<file path="config.mk">
export PLATFORM = ihp-sg13g2
export DESIGN_NAME = mem_arbiter
export DESIGN_NICKNAME = d
export VERILOG_FILES = /design/src/rtl/mem_arbiter.sv
export SDC_FILE = /design/constraint.sdc
export NUM_CORES = 1
export LEC_CHECK = 0
export BUFFER_PORTS_ARGS = -buffer_cell sg13g2_buf_2
export CORE_ASPECT_RATIO = 1.2
export CORE_UTILIZATION = 50
export DETAILED_ROUTE_END_ITERATION = 8
export GPL_TIMING_DRIVEN = 0
export PLACE_DENSITY = 0.87
export SYNTH_ARGS = -nofsm -noshare
export SYNTH_HDL_FRONTEND = slang
export SYNTH_SLANG_ARGS = --single-unit
</file>
<file path="constraint.sdc">
create_clock -name clk_in -period 1.31 [get_ports clk_in]
set_input_delay 0.131 -clock clk_in [delete_from_list [all_inputs] [get_ports clk_in]]
set_output_delay 0.131 -clock clk_in [all_outputs]
set_load 0.01 [all_outputs]
</file>
<file path="src/rtl/mem_arbiter.sv">
// mem_arbiter: shares the byte-wide RAM/IO port between instruction fetch
// (4-byte reads) and the load/store unit (1/2/4-byte reads and writes).
// Requests are split into per-byte RAM cycles; read bytes are reassembled
// little-endian and returned with a one-cycle done pulse.
//
//   state   | meaning
//   --------+-------------------------------------------------------------
//   IDLE    | arbitrate, LS over fetch; accept latches address/len/data
//   READ    | issue len addresses, capture bytes one cycle later, pulse done
//   WRITE   | drive one byte per cycle, hold while the IO buffer is full
//
// A read stays in READ for its done cycle, so a requester can never be
// re-accepted in the cycle its own done is visible. A write drops to IDLE
// as its done appears; the done-high ignore rule in IDLE covers that case.
module mem_arbiter #(
  parameter int unsigned ADDR_WIDTH = 32,
  parameter int unsigned DATA_WIDTH = 32,
  parameter logic [1:0]  IO_SEL     = 2'b11
) (
  input  logic                  clk_in,
  input  logic                  rst_in,
  input  logic                  rdy_in,
  input  logic                  clear_in,
  input  logic                  if_req_in,
  input  logic [ADDR_WIDTH-1:0] if_addr_in,
  output logic                  if_done_out,
  output logic [DATA_WIDTH-1:0] if_data_out,
  input  logic                  ls_req_in,
  input  logic                  ls_wr_in,
  input  logic [ADDR_WIDTH-1:0] ls_addr_in,
  input  logic [2:0]            ls_len_in,
  input  logic [DATA_WIDTH-1:0] ls_data_in,
  output logic                  ls_done_out,
  output logic [DATA_WIDTH-1:0] ls_data_out,
  input  logic [7:0]            mem_din_in,
  output logic [7:0]            mem_dout_out,
  output logic [ADDR_WIDTH-1:0] mem_a_out,
  output logic                  mem_wr_out,
  input  logic                  io_buffer_full_in
);

  typedef enum logic [1:0] {S_IDLE, S_READ, S_WRITE} state_e;
  typedef enum logic {OWN_FETCH, OWN_LS} owner_e;

  state_e                state_q;
  owner_e                owner_q;
  logic [2:0]            cnt_q;
  logic [2:0]            len_q;
  logic [31:0]           wdata_q;
  logic [31:0]           buf_q;
  logic                  if_done_q;
  logic                  ls_done_q;
  logic [DATA_WIDTH-1:0] if_data_q;
  logic [DATA_WIDTH-1:0] ls_data_q;
  logic [ADDR_WIDTH-1:0] mem_a_q;
  logic [7:0]            mem_dout_q;
  logic                  mem_wr_q;

  logic [2:0]            ls_len_dec;
  logic                  if_go;
  logic                  ls_go;
  logic [2:0]            cnt_inc_d;
  logic [1:0]            cap_lane_d;
  logic [31:0]           buf_d;
  logic [ADDR_WIDTH-1:0] mem_a_inc_d;
  logic [7:0]            wr_next_byte_d;
  logic                  stall_accept;
  logic                  stall_cur;
  logic                  stall_next;

  // Byte count decode: anything other than 1 or 2 is a word access.
  always_comb begin
    ls_len_dec = 3'd4;
    if (ls_len_in == 3'd1)      ls_len_dec = 3'd1;
    else if (ls_len_in == 3'd2) ls_len_dec = 3'd2;
  end

  // A requester whose done is showing this cycle is still dropping its request.
  assign if_go = if_req_in && !if_done_q;
  assign ls_go = ls_req_in && !ls_done_q;

  assign cnt_inc_d   = cnt_q + 3'd1;
  assign mem_a_inc_d = mem_a_q + ADDR_WIDTH'(1);

  // In READ, cnt_q == k+1 while byte k is on mem_din_in.
  assign cap_lane_d = cnt_q[1:0] - 2'd1;
  assign buf_d      = buf_q | (32'(mem_din_in) << {cap_lane_d, 3'b000});

  assign wr_next_byte_d = wdata_q[{cnt_inc_d[1:0], 3'b000} +: 8];

  // IO stall is decided one cycle ahead so mem_wr_out can stay registered.
  assign stall_accept = (ls_addr_in[17:16] == IO_SEL) && io_buffer_full_in;
  assign stall_cur    = (mem_a_q[17:16] == IO_SEL) && io_buffer_full_in;
  assign stall_next   = (mem_a_inc_d[17:16] == IO_SEL) && io_buffer_full_in;

  // Sequencer: arbitration, byte stepping and all registered outputs.
  always_ff @(posedge clk_in or negedge rst_in) begin
    if (!rst_in) begin
      state_q    <= S_IDLE;
      owner_q    <= OWN_FETCH;
      cnt_q      <= '0;
      len_q      <= '0;
      wdata_q    <= '0;
      buf_q      <= '0;
      if_done_q  <= 1'b0;
      ls_done_q  <= 1'b0;
      if_data_q  <= '0;
      ls_data_q  <= '0;
      mem_a_q    <= '0;
      mem_dout_q <= '0;
      mem_wr_q   <= 1'b0;
    end else if (rdy_in) begin
      case (state_q)
        S_IDLE: begin
          if_done_q <= 1'b0;
          ls_done_q <= 1'b0;
          mem_wr_q  <= 1'b0;
          if (!clear_in && (ls_go || if_go)) begin
            cnt_q <= '0;
            buf_q <= '0;
            if (ls_go) begin
              owner_q <= OWN_LS;
              len_q   <= ls_len_dec;
              wdata_q <= ls_data_in[31:0];
              mem_a_q <= ls_addr_in;
              if (ls_wr_in) begin
                state_q    <= S_WRITE;
                mem_dout_q <= ls_data_in[7:0];
                mem_wr_q   <= !stall_accept;
              end else begin
                state_q <= S_READ;
              end
            end else begin
              owner_q <= OWN_FETCH;
              len_q   <= 3'd4;
              mem_a_q <= if_addr_in;
              state_q <= S_READ;
            end
          end
        end

        S_READ: begin
          if (if_done_q || ls_done_q) begin
            if_done_q <= 1'b0;
            ls_done_q <= 1'b0;
            state_q   <= S_IDLE;
          end else if (clear_in) begin
            state_q <= S_IDLE;
          end else begin
            if (cnt_q != 3'd0) buf_q <= buf_d;
            if (cnt_q == len_q) begin
              if (owner_q == OWN_LS) begin
                ls_done_q <= 1'b1;
                ls_data_q <= DATA_WIDTH'(buf_d);
              end else begin
                if_done_q <= 1'b1;
                if_data_q <= DATA_WIDTH'(buf_d);
              end
            end else begin
              cnt_q <= cnt_inc_d;
              if (cnt_inc_d < len_q) mem_a_q <= mem_a_inc_d;
            end
          end
        end

        S_WRITE: begin
          // Stores are committed: a flush does not interrupt them.
          if (mem_wr_q) begin
            if (cnt_inc_d == len_q) begin
              ls_done_q <= 1'b1;
              mem_wr_q  <= 1'b0;
              state_q   <= S_IDLE;
            end else begin
              cnt_q      <= cnt_inc_d;
              mem_a_q    <= mem_a_inc_d;
              mem_dout_q <= wr_next_byte_d;
              mem_wr_q   <= !stall_next;
            end
          end else begin
            mem_wr_q <= !stall_cur;
          end
        end

        default: state_q <= S_IDLE;
      endcase
    end
  end

  assign if_done_out  = if_done_q;
  assign if_data_out  = if_data_q;
  assign ls_done_out  = ls_done_q;
  assign ls_data_out  = ls_data_q;
  assign mem_a_out    = mem_a_q;
  assign mem_dout_out = mem_dout_q;
  assign mem_wr_out   = mem_wr_q;

endmodule

</file>
After elaboration in Yosys (flattened, before gate mapping) --
Cells that the tools add are included.
Word-level totals: register bits after elaboration 180, input port bits 115, output and inout port bits 107, word-level logic and storage cells 136
Cells by class: $add $sub $neg 3, $lt $le $gt $ge 1, eq/ne operators 25, shift operators 2, mux-type cells 57, bitwise operators 4, reduce and logical (&&, ||, !) cells 31
Operators by type and width (count):
- two-way mux 32 bit | 12
- case mux 32 bit (3 select lines) | 1
- case mux 32 bit (2 select lines) | 1
- two-way mux 8 bit | 5
- adder 32 x 1 -> 32 bit, second input constant | 1
- OR 32 bit | 1
- indexed part select 32 x 6 -> 8 bit | 1
- left shift 8 x 5 -> 32 bit | 1
- two-way mux 3 bit | 9
- inequality test 2 bit, second input constant | 11
- AND reduction 6 bit | 3
- two-way mux 1 bit | 16
- case mux 8 bit (2 select lines) | 1
- inequality test 3 bit, second input constant | 5
- two-way mux 2 bit | 7
- AND reduction 7 bit | 2
- AND reduction 5 bit | 2
- case mux 3 bit (3 select lines) | 1
- AND reduction 9 bit | 1
- equality test 2 bit, second input constant | 4
- AND reduction 8 bit | 1
- equality test 3 bit | 2
- logical AND 1 bit | 6
- zero test 1 bit | 6
- other kinds (17) | 23

Logic depth before layout (Yosys ltp) --
Gate-level depths: netlist of run 1.
depth in word-level cells 7, gate-level depth with buffers 10, depth with buffers taken out 6

Worst setup path after synthesis of run 1 --
No wires, ideal clock.
kind register to register, from register cnt_q[1], to register mem_a_q[15], in the netlist mem_a_out[15], setup time 0.138 ns, arrival time 1.242 ns, data required time 1.172 ns, slack -0.070 ns, stages on the path, launching flop included 11, buffers on the path 4, period minus slack after synthesis 1.380 ns, cell sequence dfrbpq_1 > buf_8 > nor2b_1 > buf_4 > and4_1 > a221oi_1 > a221oi_1 > buf_4 > buf_4 > inv_1 > a221oi_1
Between the ends: longest elaborated chain between the ends 4, elaborated cells between the ends (all ways) 8, those cells by class 1 x add/sub; 1 x order compare; 5 x eq/ne; 1 x reduce/logical
Ends and longest elaborated chain:
- start: declaration | line 47 | logic [2:0] cnt_q;
- start signal: assignment | line 160 | cnt_q <= cnt_inc_d;
- start signal: assignment | line 174 | cnt_q <= cnt_inc_d;
- adder 3 x 1 -> 3 bit | line 82 | assign cnt_inc_d = cnt_q + 3'd1;
- less-than comparator 3 bit / equality test 3 bit (equally long branches) | line 161, 169
- inequality test 2 bit (no line)
- AND reduction 9 bit (no line) *
- end signal: assignment | line 125 | mem_a_q <= ls_addr_in;
- end signal: assignment | line 161 | if (cnt_inc_d < len_q) mem_a_q <= mem_a_inc_d;
- end signal: assignment | line 175 | mem_a_q <= mem_a_inc_d;
- end: declaration | line 55 | logic [ADDR_WIDTH-1:0] mem_a_q;
Mark *: on every way between the ends. The rest lies on a longest branch, timed or not. A chain may end at the register's enable or synchronous reset.

Worst setup path after layout of run 1 --
from register cnt_q[0], to register mem_a_q[31], in the netlist mem_a_out[31]
Same word-level chain as after synthesis.

==> impl_metrics.toml, run 1 <==
[run_status]
status = "finished with violations"
violations = "fanout limit, setup timing"

[drt]
drc = 0
viasPerCell = 6.70
drt_iter0_markers = 811
routed_wl_mm = 50.1
num_vias = 9665
wl_per_cell_um = 34.7
drt-pass1-iter-count = 6
drtAntennaViolNets = 0

[timing]
slew_headroom_pct = 88.2
setup_violations = 145
hold_viol = 0
fin_crit_sh_pct = 122
worst_slack_ps = -293
period_minus_slack_ps = 1600
hold_ws_ps = 67.5
clock.fmax_mhz = 624
rsz0062_at_grt = "yes"
finalClockSkew_ps = 15.3
drv_slew = 0
tightest_slew_ps = 295
fanout_violations = 1

[die]
chipWidth_um = 201
dieArea_um2 = 46900
rows = 52
core_area_um2 = 32500
io_pins = 222
start_util_pct = 50.7
die_h_um = 234
taps = 0

[placement]
dp_hpwl_mm = 32.8
pre_cts_ws_ps = -733
io_buffers = 212
globalplace.congestion = 0.590
dp_cells = 1262

[cts]
insertion_delay_ps = 380
cts_tree = "done"
clockRootBuffer = "buf_8"
htreeDepth = 5
cts_sinks = 180
clk_pin_slew_worst_paths_ps = 30
numCtsBuffers = 49
clockBufferDepth = 3

[power_and_ir_drop]
power.leakage_nw = 756
power_mw = 23.2
ir_drop_mv = 23.2
power_density_nw_per_um2 = 928

[finish]
layout.cells.non_filler = 1442
layout-drive-gt1-share_pct = 36.6
fin_nets = 1547
seqCellArea_um2 = 8840
fillers = 1168
syn_to_final_growth_pct = 52.0
antennaDiodeCount = 0
multi_input_area_um2 = 7230

[logic_synthesis]
synthMuxAreaShare_pct = 7.36
synth-seq-area-share_pct = 53.5
synth_area_um2 = 16500
synth_compound_gate_area_share_pct = 14.5
yosys_warnings = 1
ys_types = 32
yosys.area_share.simple_pct = 18.1
syn_area_per_cell_um2 = 17.1
synth_comb_area_leader = "simple AND/OR/NAND/NOR gates"
ys_seq_elements = 180
synthFlopType = "dfrbpq_1"
synth_nets = 1079
postSynthCellCount = 964
synthXorXnorAreaFrac_pct = 0.617

[global_routing]
antenna_found_initial = 0
grt_pass1_wl_mm = 70.7
grt_max_degree = 17
track_usage_pct = 13.2
grt_pass1_vias = 9332
grt_overflow = 0

[setup_path]
cp-start-kind = "register"
worstSetupPathType = "register to register"
cp_max_fo = 7
crit_arrival_ps = 1840
required_ps = 1550
critPathCaptureType = "register"

[run]
cap_viol_max_count = 0

[worst_hold_path]
hp-class = "primary input to register"
layer usage:
metal	routed length [um]	vias up	GRT usage (%)
Metal1	-	4454	-
Metal5	29	-	0
Metal2	25900	4699	33.7
Metal3	20600	506	19.8
Metal4	3550	6	0.848
Yosys cell counts, types with 6 or more instances:
cell	n	area, um^2
a22oi_1	27	293
a221oi_1	8	116
inv_1	36	196
nand3_1	36	327
nand2_1	102	740
mux2_1	50	907
or3_1	7	88.9
buf_2	28	254
nor2_1	90	653
mux4_1	8	305
buf_1	54	392
and3_1	6	76.2
nand2b_1	14	127
nor4_1	6	65.3
nand3b_1	24	305
and2_1	10	90.7
a21oi_1	120	1090
o21ai_1	92	835
dfrbpq_1	180	8820
nor2b_1	16	145
nand4_1	9	98.0
nor3_1	10	90.7
logic make-up (layout without fill, tap and decap cells):
| family | Yosys count | count (layout) |
|---|---|---|
| and+or+nand+nor | 343 | 343 |
| AOI/OAI and AO/OA | 252 | 252 |
| DFF | 180 | 180 |
| buffers and inverters | 124 | 602 |
| muxes | 58 | 58 |
| xor gates and xnor gates | 7 | 7 |
per-stage QoR:
stage | area (um^2) | util (%) | TNS [ps]
final | 25000 | 77.1 | -21120
after global routing | 25000 | 77.1 | -33720
after detailed placement | 19100 | 58.8 | -85110
after floorplan | 16500 | - | -630
after global placement | 18500 | 56.9 | -239040
after CTS | 23300 | 71.7 | -9930
final cells by class:
class                      instances  share of cell area (%)
multi-input combinational        660                    28.9
timing repair buffer             433                    23.2
inverter                          36                   0.833
buffer                            72                    5.57
clock inverter                    12                   0.261
clock buffer                      49                    6.01
sequential                       180                    35.3
state kept, by name, indices dropped and copies added (netlist names):
| signal | flops |
|---|---|
| buf_q | 32 |
| cnt_q | 3 |
| if_data_out | 32 |
| if_done_out | 1 |
| len_q | 3 |
| ls_data_out | 32 |
| ls_done_out | 1 |
| mem_a_out | 32 |
| mem_dout_out | 8 |
| mem_wr_out | 1 |
| owner_q | 1 |
| state_q | 2 |
| wdata_q | 32 |
worst paths after layout:
kind	start	end	slack [ps]	cells past startpoint
max	cnt_q[0]	mem_a_out[31]	-290	12
min	if_addr_in[7]	mem_a_out[7]	70	5
max reg2reg	cnt_q[0]	mem_a_out[31]	-290	12
min reg2reg	buf_q[21]	buf_q[21]	280	2
max in group asynchronous	rst_in	wdata_q[3]	220	6
min in group asynchronous	rst_in	if_done_out	320	3
report_power, final:
part           total, mW  switching (mW)  internal [mW]
clock               5.56            1.90           3.65
sequential          10.3           0.794           9.54
combinational       7.34            3.68           3.66
cells in the final DEF (no fill, tap or decap), types with 9 or more instances in the layout:
cell | synthesis | routed
dlygate4sd3_1 | 0 | 37
a21oi_1 | 120 | 86
mux2_1 | 50 | 50
nor2b_1 | 16 | 14
buf_4 | 3 | 14
nand2b_1 | 14 | 12
nand2_2 | 0 | 17
a22oi_1 | 27 | 27
dfrbpq_1 | 180 | 170
buf_1 | 54 | 124
nand3_1 | 36 | 36
nor2_2 | 1 | 54
inv_1 | 36 | 47
buf_16 | 0 | 68
nor2_1 | 90 | 37
nand3b_1 | 24 | 24
a21oi_2 | 0 | 34
nand2_1 | 102 | 85
dfrbpq_2 | 0 | 10
buf_2 | 28 | 236
nand4_1 | 9 | 9
buf_8 | 3 | 75
o21ai_1 | 92 | 92
worst max-delay path, stage by stage, from the launching register on:
cell      delay (ps)
dfrbpq_2         210
buf_8             90
buf_16            70
nand3b_1          90
o21ai_1           70
a221oi_1         120
buf_2            110
a221oi_1         160
buf_4            170
nor2_2            90
buf_8             90
buf_1            100
a22oi_1           90
timing repair:
item	in CTS	in global routing
resized for setup	238	176
hold buffers	36	1
setup buffers	55	49
endpoints found under the hold margin	38	1
pin swaps	33	52
setup endpoints to repair	179	176
Note: power is estimated with default switching activity, not from simulation.
==> run 2: changes to the inputs <==
==> constraint.sdc (replaced) <==
create_clock -name clk_in -period 1.31 [get_ports clk_in]
set_input_delay 0.0655 -clock clk_in [delete_from_list [all_inputs] [get_ports clk_in]]
set_output_delay 0.0655 -clock clk_in [all_outputs]
set_load 0.01 [all_outputs]
==> run 2 against run 1 <==
  * Critical path type unchanged
  * First-iteration DRC count increased by 21%
  * The run still ends with fanout limit, setup timing unresolved
  * Clock skew decreased by 0.55 ps
  * Global-route usage increased by 0.34 points
  * Highest routed layer unchanged
  * Largest power group unchanged
  * Critical endpoint unchanged
==> impl_metrics.toml, run 2 (synthesized netlist as in run 1, its figures left out) <==
[global_routing]
track_usage_pct = 13.6
grt_pass1_wl_mm = 72.3
grt_max_degree = 17
grt_pass1_vias = 9424
antenna_found_initial = 0
grt_overflow = 0

[cts]
numCtsBuffers = 49
clockBufferDepth = 3
cts_sinks = 180
htreeDepth = 5
clockRootBuffer = "buf_8"
clk_pin_slew_worst_paths_ps = 30
insertion_delay_ps = 380
cts_tree = "done"

[timing]
finalClockSkew_ps = 14.8
clock.fmax_mhz = 618
period_minus_slack_ps = 1620
rsz0062_at_grt = "yes"
fanout_violations = 1
hold_viol = 0
setup_violations = 177
worst_slack_ps = -309
tightest_slew_ps = 309
slew_headroom_pct = 87.7
drv_slew = 0
fin_crit_sh_pct = 124

[setup_path]
reg2reg_depth = 12
cp-start-kind = "register"
path_buf_inv = 6
required_ps = 1550
worstSetupPathType = "register to register"
crit_cells = 12
cp_slowest_stage_delay_ps = 200
crit_family = "buffers and inverters"
critPathCaptureType = "register"
crit_chain = "buf_8 -> buf_1 -> nor2b_2 -> and4_1 -> a221oi_1 -> buf_2 -> a221oi_1 -> buf_4 -> nor2_2 -> buf_8 -> buf_1 -> a22oi_1"
cp_max_fo = 5
crit_arrival_ps = 1860
crit_path_top_delay_cell = "dfrbpq_2"

[finish]
stdcell_area_um2 = 25200
syn_to_final_growth_pct = 53.3
layout-drive-gt1-share_pct = 36.8
layout.cells.non_filler = 1453
fin_util_pct = 77.8
mostFrequentLayoutCells = "238 x buf_2, 170 x dfrbpq_1, 116 x buf_1"
antennaDiodeCount = 0
fin_nets = 1558
final_common_cell = "buf_2"

[worst_hold_path]
whs_path_depth = 5
hp-class = "primary input to register"

[power_and_ir_drop]
clkPwrFrac_pct = 23.9
power.leakage_nw = 749
power_density_nw_per_um2 = 924
comb_power_share_pct = 31.7
p_sw_mw = 6.46
p_sw_share_pct = 27.7
pwr-share-seq_pct = 44.4
intPower_mw = 16.9
ir_drop_mv = 8.39

[die]
io_pins = 222
dieArea_um2 = 46900
rows = 52
die_h_um = 234
taps = 0
core_area_um2 = 32500
start_util_pct = 50.7
chipWidth_um = 201

[placement]
globalplace.congestion = 0.590
place_area_um2 = 19100
dp_cells = 1262
dp_hpwl_mm = 32.8
pre_cts_ws_ps = -733
io_buffers = 212

[drt]
drt_iter0_markers = 985
num_vias = 9859
drt-pass1-iter-count = 5
viasPerCell = 6.79
drtAntennaViolNets = 0
wl_per_cell_um = 36.0
routed_wl_mm = 52.3
drc = 0

[run_status]
violations = "fanout limit, setup timing"
status = "finished with violations"

[run]
cap_viol_max_count = 0
==> run 2: changes by cell type in the layout (fill, tap and decap cells not counted), moves of 3 or more <==
| cell | previous run | this run |
|---|---|---|
| dlygate4sd3_1 | 37 | 55 |
| buf_1 | 124 | 116 |
| a21oi_1 | 86 | 83 |
| a21oi_2 | 34 | 37 |
==> run 2: area by class of cell <==
class	instances	area [um^2]
sequential	180	8840
multi-input combinational	660	7250
fill	1145	7210
timing repair buffer	444	6020
clock buffer	49	1500
buffer	72	1360
inverter	36	209
clock inverter	12	65.3
==> run 2: repair_timing <==
item	4_1_cts	5_1_grt
setup buffers	55	44
pin swaps	33	51
gates resized for setup	238	186
endpoints found under the hold margin	68	1
endpoints found under the setup margin	179	176
hold buffers	53	2
==> run 2: worst paths after layout <==
| path | start | end | slack (ps) |
|---|---|---|---|
| min in group asynchronous | rst_in | if_done_out | 230 |
| max reg2reg | cnt_q[0] | mem_a_out[31] | -310 |
| max | cnt_q[0] | mem_a_out[31] | -310 |
| max in group asynchronous | rst_in | wdata_q[3] | 280 |
| min | ls_addr_in[3] | mem_a_out[3] | 10 |
| min reg2reg | buf_q[21] | buf_q[21] | 280 |
==> run 2: power by group through the flow <==
stage,Combinational [mW],Clock (mW),Sequential [mW]
finish,7.40,5.57,10.4
global route,7.92,5.82,10.5
CTS,6.51,5.47,10.2
detailed placement,5.68,0,10.2
global placement,5.31,0,10.2
floorplan,3.33,0,10.3
==> run 2: layer usage <==
layer	routed length [um]	up-vias	track usage, %
Metal2	27300	4799	35.2
Metal4	4180	4	0.774
Metal1	-	4472	-
Metal3	20800	584	19.8
Metal5	17	-	0
==> run 2: worst min-delay path: cells and delay by family <==
kind                   cells  cell delay [ps]
AO/OA/AOI/OAI              2              120
AND/OR/NAND/NOR            2              110
buffers and inverters      1               60
==> run 2: stage by stage <==
step / setup TNS [ps] / power, mW / hold WS, ps
2_1_floorplan: -630 / 13.6 / 163
3_3_place_gp: -227250 / 15.5 / 257
3_5_place_dp: -83440 / 15.9 / 258
4_1_cts: -9930 / 22.2 / 0.318
5_1_grt: -36260 / 24.2 / 2.22
6_report: -26720 / 23.3 / 14.8
==> run 3: changes to the inputs <==
Settings changed: CORE_UTILIZATION 50 to 55, PLACE_DENSITY 0.87 to 0.9.
Clock period 1.31 ns to 1.8 ns, I/O delays scaled along.
==> run 3 against run 2 <==
  * The flow finishes with violations (fanout limit)
  * Final area shrank 15%
  * Clock skew fell by 5.9 ps
  * Die area down 7.6%
  * Routed wire length is 15% lower
  * Power decreased by 33%
  * Global-route usage is 0.25 points lower
  * Non-clock buffer count down 82
  * Worst hold slack improved by 24 ps
  * Sequential cell count stayed put
  * Largest cell class unchanged
==> impl_metrics.toml, run 3 (synthesized netlist as in run 1, its figures left out) <==
[run_status]
status = "finished with violations"
violations = "fanout limit"

[setup_path]
crit_top_cell = "buf_4"
crit_arrival_ps = 1950
path_buf_inv = 6
crit_chain = "buf_8 -> nor2b_1 -> buf_4 -> buf_4 -> and4_1 -> a221oi_1 -> a221oi_1 -> buf_4 -> buf_4 -> buf_2 -> nand2b_2 -> a221oi_1"
critPathCaptureType = "register"
crit_family = "buffers and inverters"
crit_path_top_delay_cell = "a221oi_1"
cp-start-kind = "register"
cp_slowest_stage_delay_ps = 190
cp_max_fo = 8
required_ps = 2040
worstSetupPathType = "register to register"

[cts]
cts_sinks = 180
clockBufferDepth = 3
clk_pin_slew_worst_paths_ps = 30
insertion_delay_ps = 370
cts_tree = "done"
clockRootBuffer = "buf_8"
numCtsBuffers = 49
htreeDepth = 5

[global_routing]
grt_overflow = 0
grt_pass1_vias = 8965
grt_max_degree = 17
track_usage_pct = 13.3
antenna_found_initial = 0
grt_pass1_wl_mm = 66.1

[drt]
viasPerCell = 6.57
wl_metal3_mm = 18.4
drtAntennaViolNets = 0
drt-metal2-wl_mm = 22.8
drt-pass1-iter-count = 4
wl_metal4_mm = 3.18
routed_wl_mm = 44.4
num_vias = 9003
highest_layer = "Metal5"
wl_per_cell_um = 32.4
drt_iter0_markers = 673
drc = 0

[die]
rows = 49
io_pins = 222
taps = 0
core_area_um2 = 29200
start_util_pct = 56.5
chipWidth_um = 193
die_h_um = 225
dieArea_um2 = 43300

[timing]
finalClockSkew_ps = 8.91
period_minus_slack_ps = 1710
drv_slew = 0
clock.fmax_mhz = 585
hold_viol = 0
setup_tns_ps = 0
rsz0062_at_grt = "no"
fanout_violations = 1
slew_headroom_pct = 82.9
tightest_slew_ps = 430
setup_violations = 0
fin_crit_sh_pct = 95.0

[finish]
syn_to_final_growth_pct = 30.1
final_common_cell = "buf_2"
fillers = 1227
fin_nets = 1476
antennaDiodeCount = 0
layout-drive-gt1-share_pct = 24.9
layout.cells.non_filler = 1371
mostFrequentLayoutCells = "268 x buf_2, 179 x dfrbpq_1, 118 x a21oi_1"

[power_and_ir_drop]
power_density_nw_per_um2 = 733
ir_drop_mv = 15.3
power.leakage_nw = 661

[placement]
dp_cells = 1261
io_buffers = 212
dp_hpwl_mm = 32.8
globalplace.congestion = 0.584

[worst_hold_path]
hp-class = "primary input to register"

[run]
cap_viol_max_count = 0
-- run 3: per-layer routing --
layer   track usage [%]  vias to the layer above
Metal2             33.9                     4223
Metal1                -                     4305
Metal3             19.8                      467
Metal5                0                        -
Metal4            0.858                        8
-- run 3: worst paths after layout --
kind | from | end | slack [ps] | cells after the start
min | mem_din_in[5] | buf_q[29] | 40 | 3
min in group asynchronous | rst_in | ls_data_out[26] | 220 | 3
min reg2reg | buf_q[29] | buf_q[29] | 280 | 2
max reg2reg | cnt_q[1] | mem_a_out[17] | 90 | 12
max | cnt_q[1] | mem_a_out[17] | 90 | 12
max in group asynchronous | rst_in | mem_dout_out[0] | 830 | 6
-- run 3: where the power goes --
group / total [mW] / internal [mW] / switching [mW]
combinational: 4.30 / 1.92 / 2.38
clock: 3.98 / 2.66 / 1.32
sequential: 7.44 / 6.93 / 0.512
total: 15.7 / 11.5 / 4.21
-- run 3: layout make-up --
type | instances | area (um^2) | share of cell area [%]
plain buffers | 87 | 755 | 3.52
clock buffers | 49 | 1500 | 7.02
clock inverters | 12 | 65.3 | 0.305
inverters | 36 | 196 | 0.915
multi-input cells | 660 | 6740 | 31.4
flip-flops and latches | 180 | 8820 | 41.2
repair buffers | 347 | 3350 | 15.6
-- run 3: stage by stage --
stage / hold WS [ps] / power [mW] / worst slack, ps / area (um^2) / util (%)
5_1_grt: 25.7 / 16.3 / 2.24 / 21400 / 73.5
6_report: 38.3 / 15.7 / 90.9 / 21400 / 73.5
3_3_place_gp: 270 / 11.2 / -703 / 18400 / 63.1
4_1_cts: 11.4 / 15.6 / 0.0502 / 21300 / 73.0
2_1_floorplan: 187 / 9.84 / 420 / 16500 / -
3_5_place_dp: 273 / 11.5 / -175 / 19000 / 65.2
-- run 3: what timing repair did --
item	in CTS	in global routing
hold buffers	40	0
resized for setup	15	32
endpoints found under the hold margin	49	0
setup endpoints to repair	110	116
pin swaps	3	5
setup buffers	5	4
-- run 3: worst register-to-register path, stage by stage, from the launching register on --
cell and delay [ps]:
dfrbpq_1 180, buf_8 70, nor2b_1 90, buf_4 110, buf_4 110, and4_1 170, a221oi_1 50, a221oi_1 190
buf_4 150, buf_4 100, buf_2 120, nand2b_2 130, a221oi_1 90
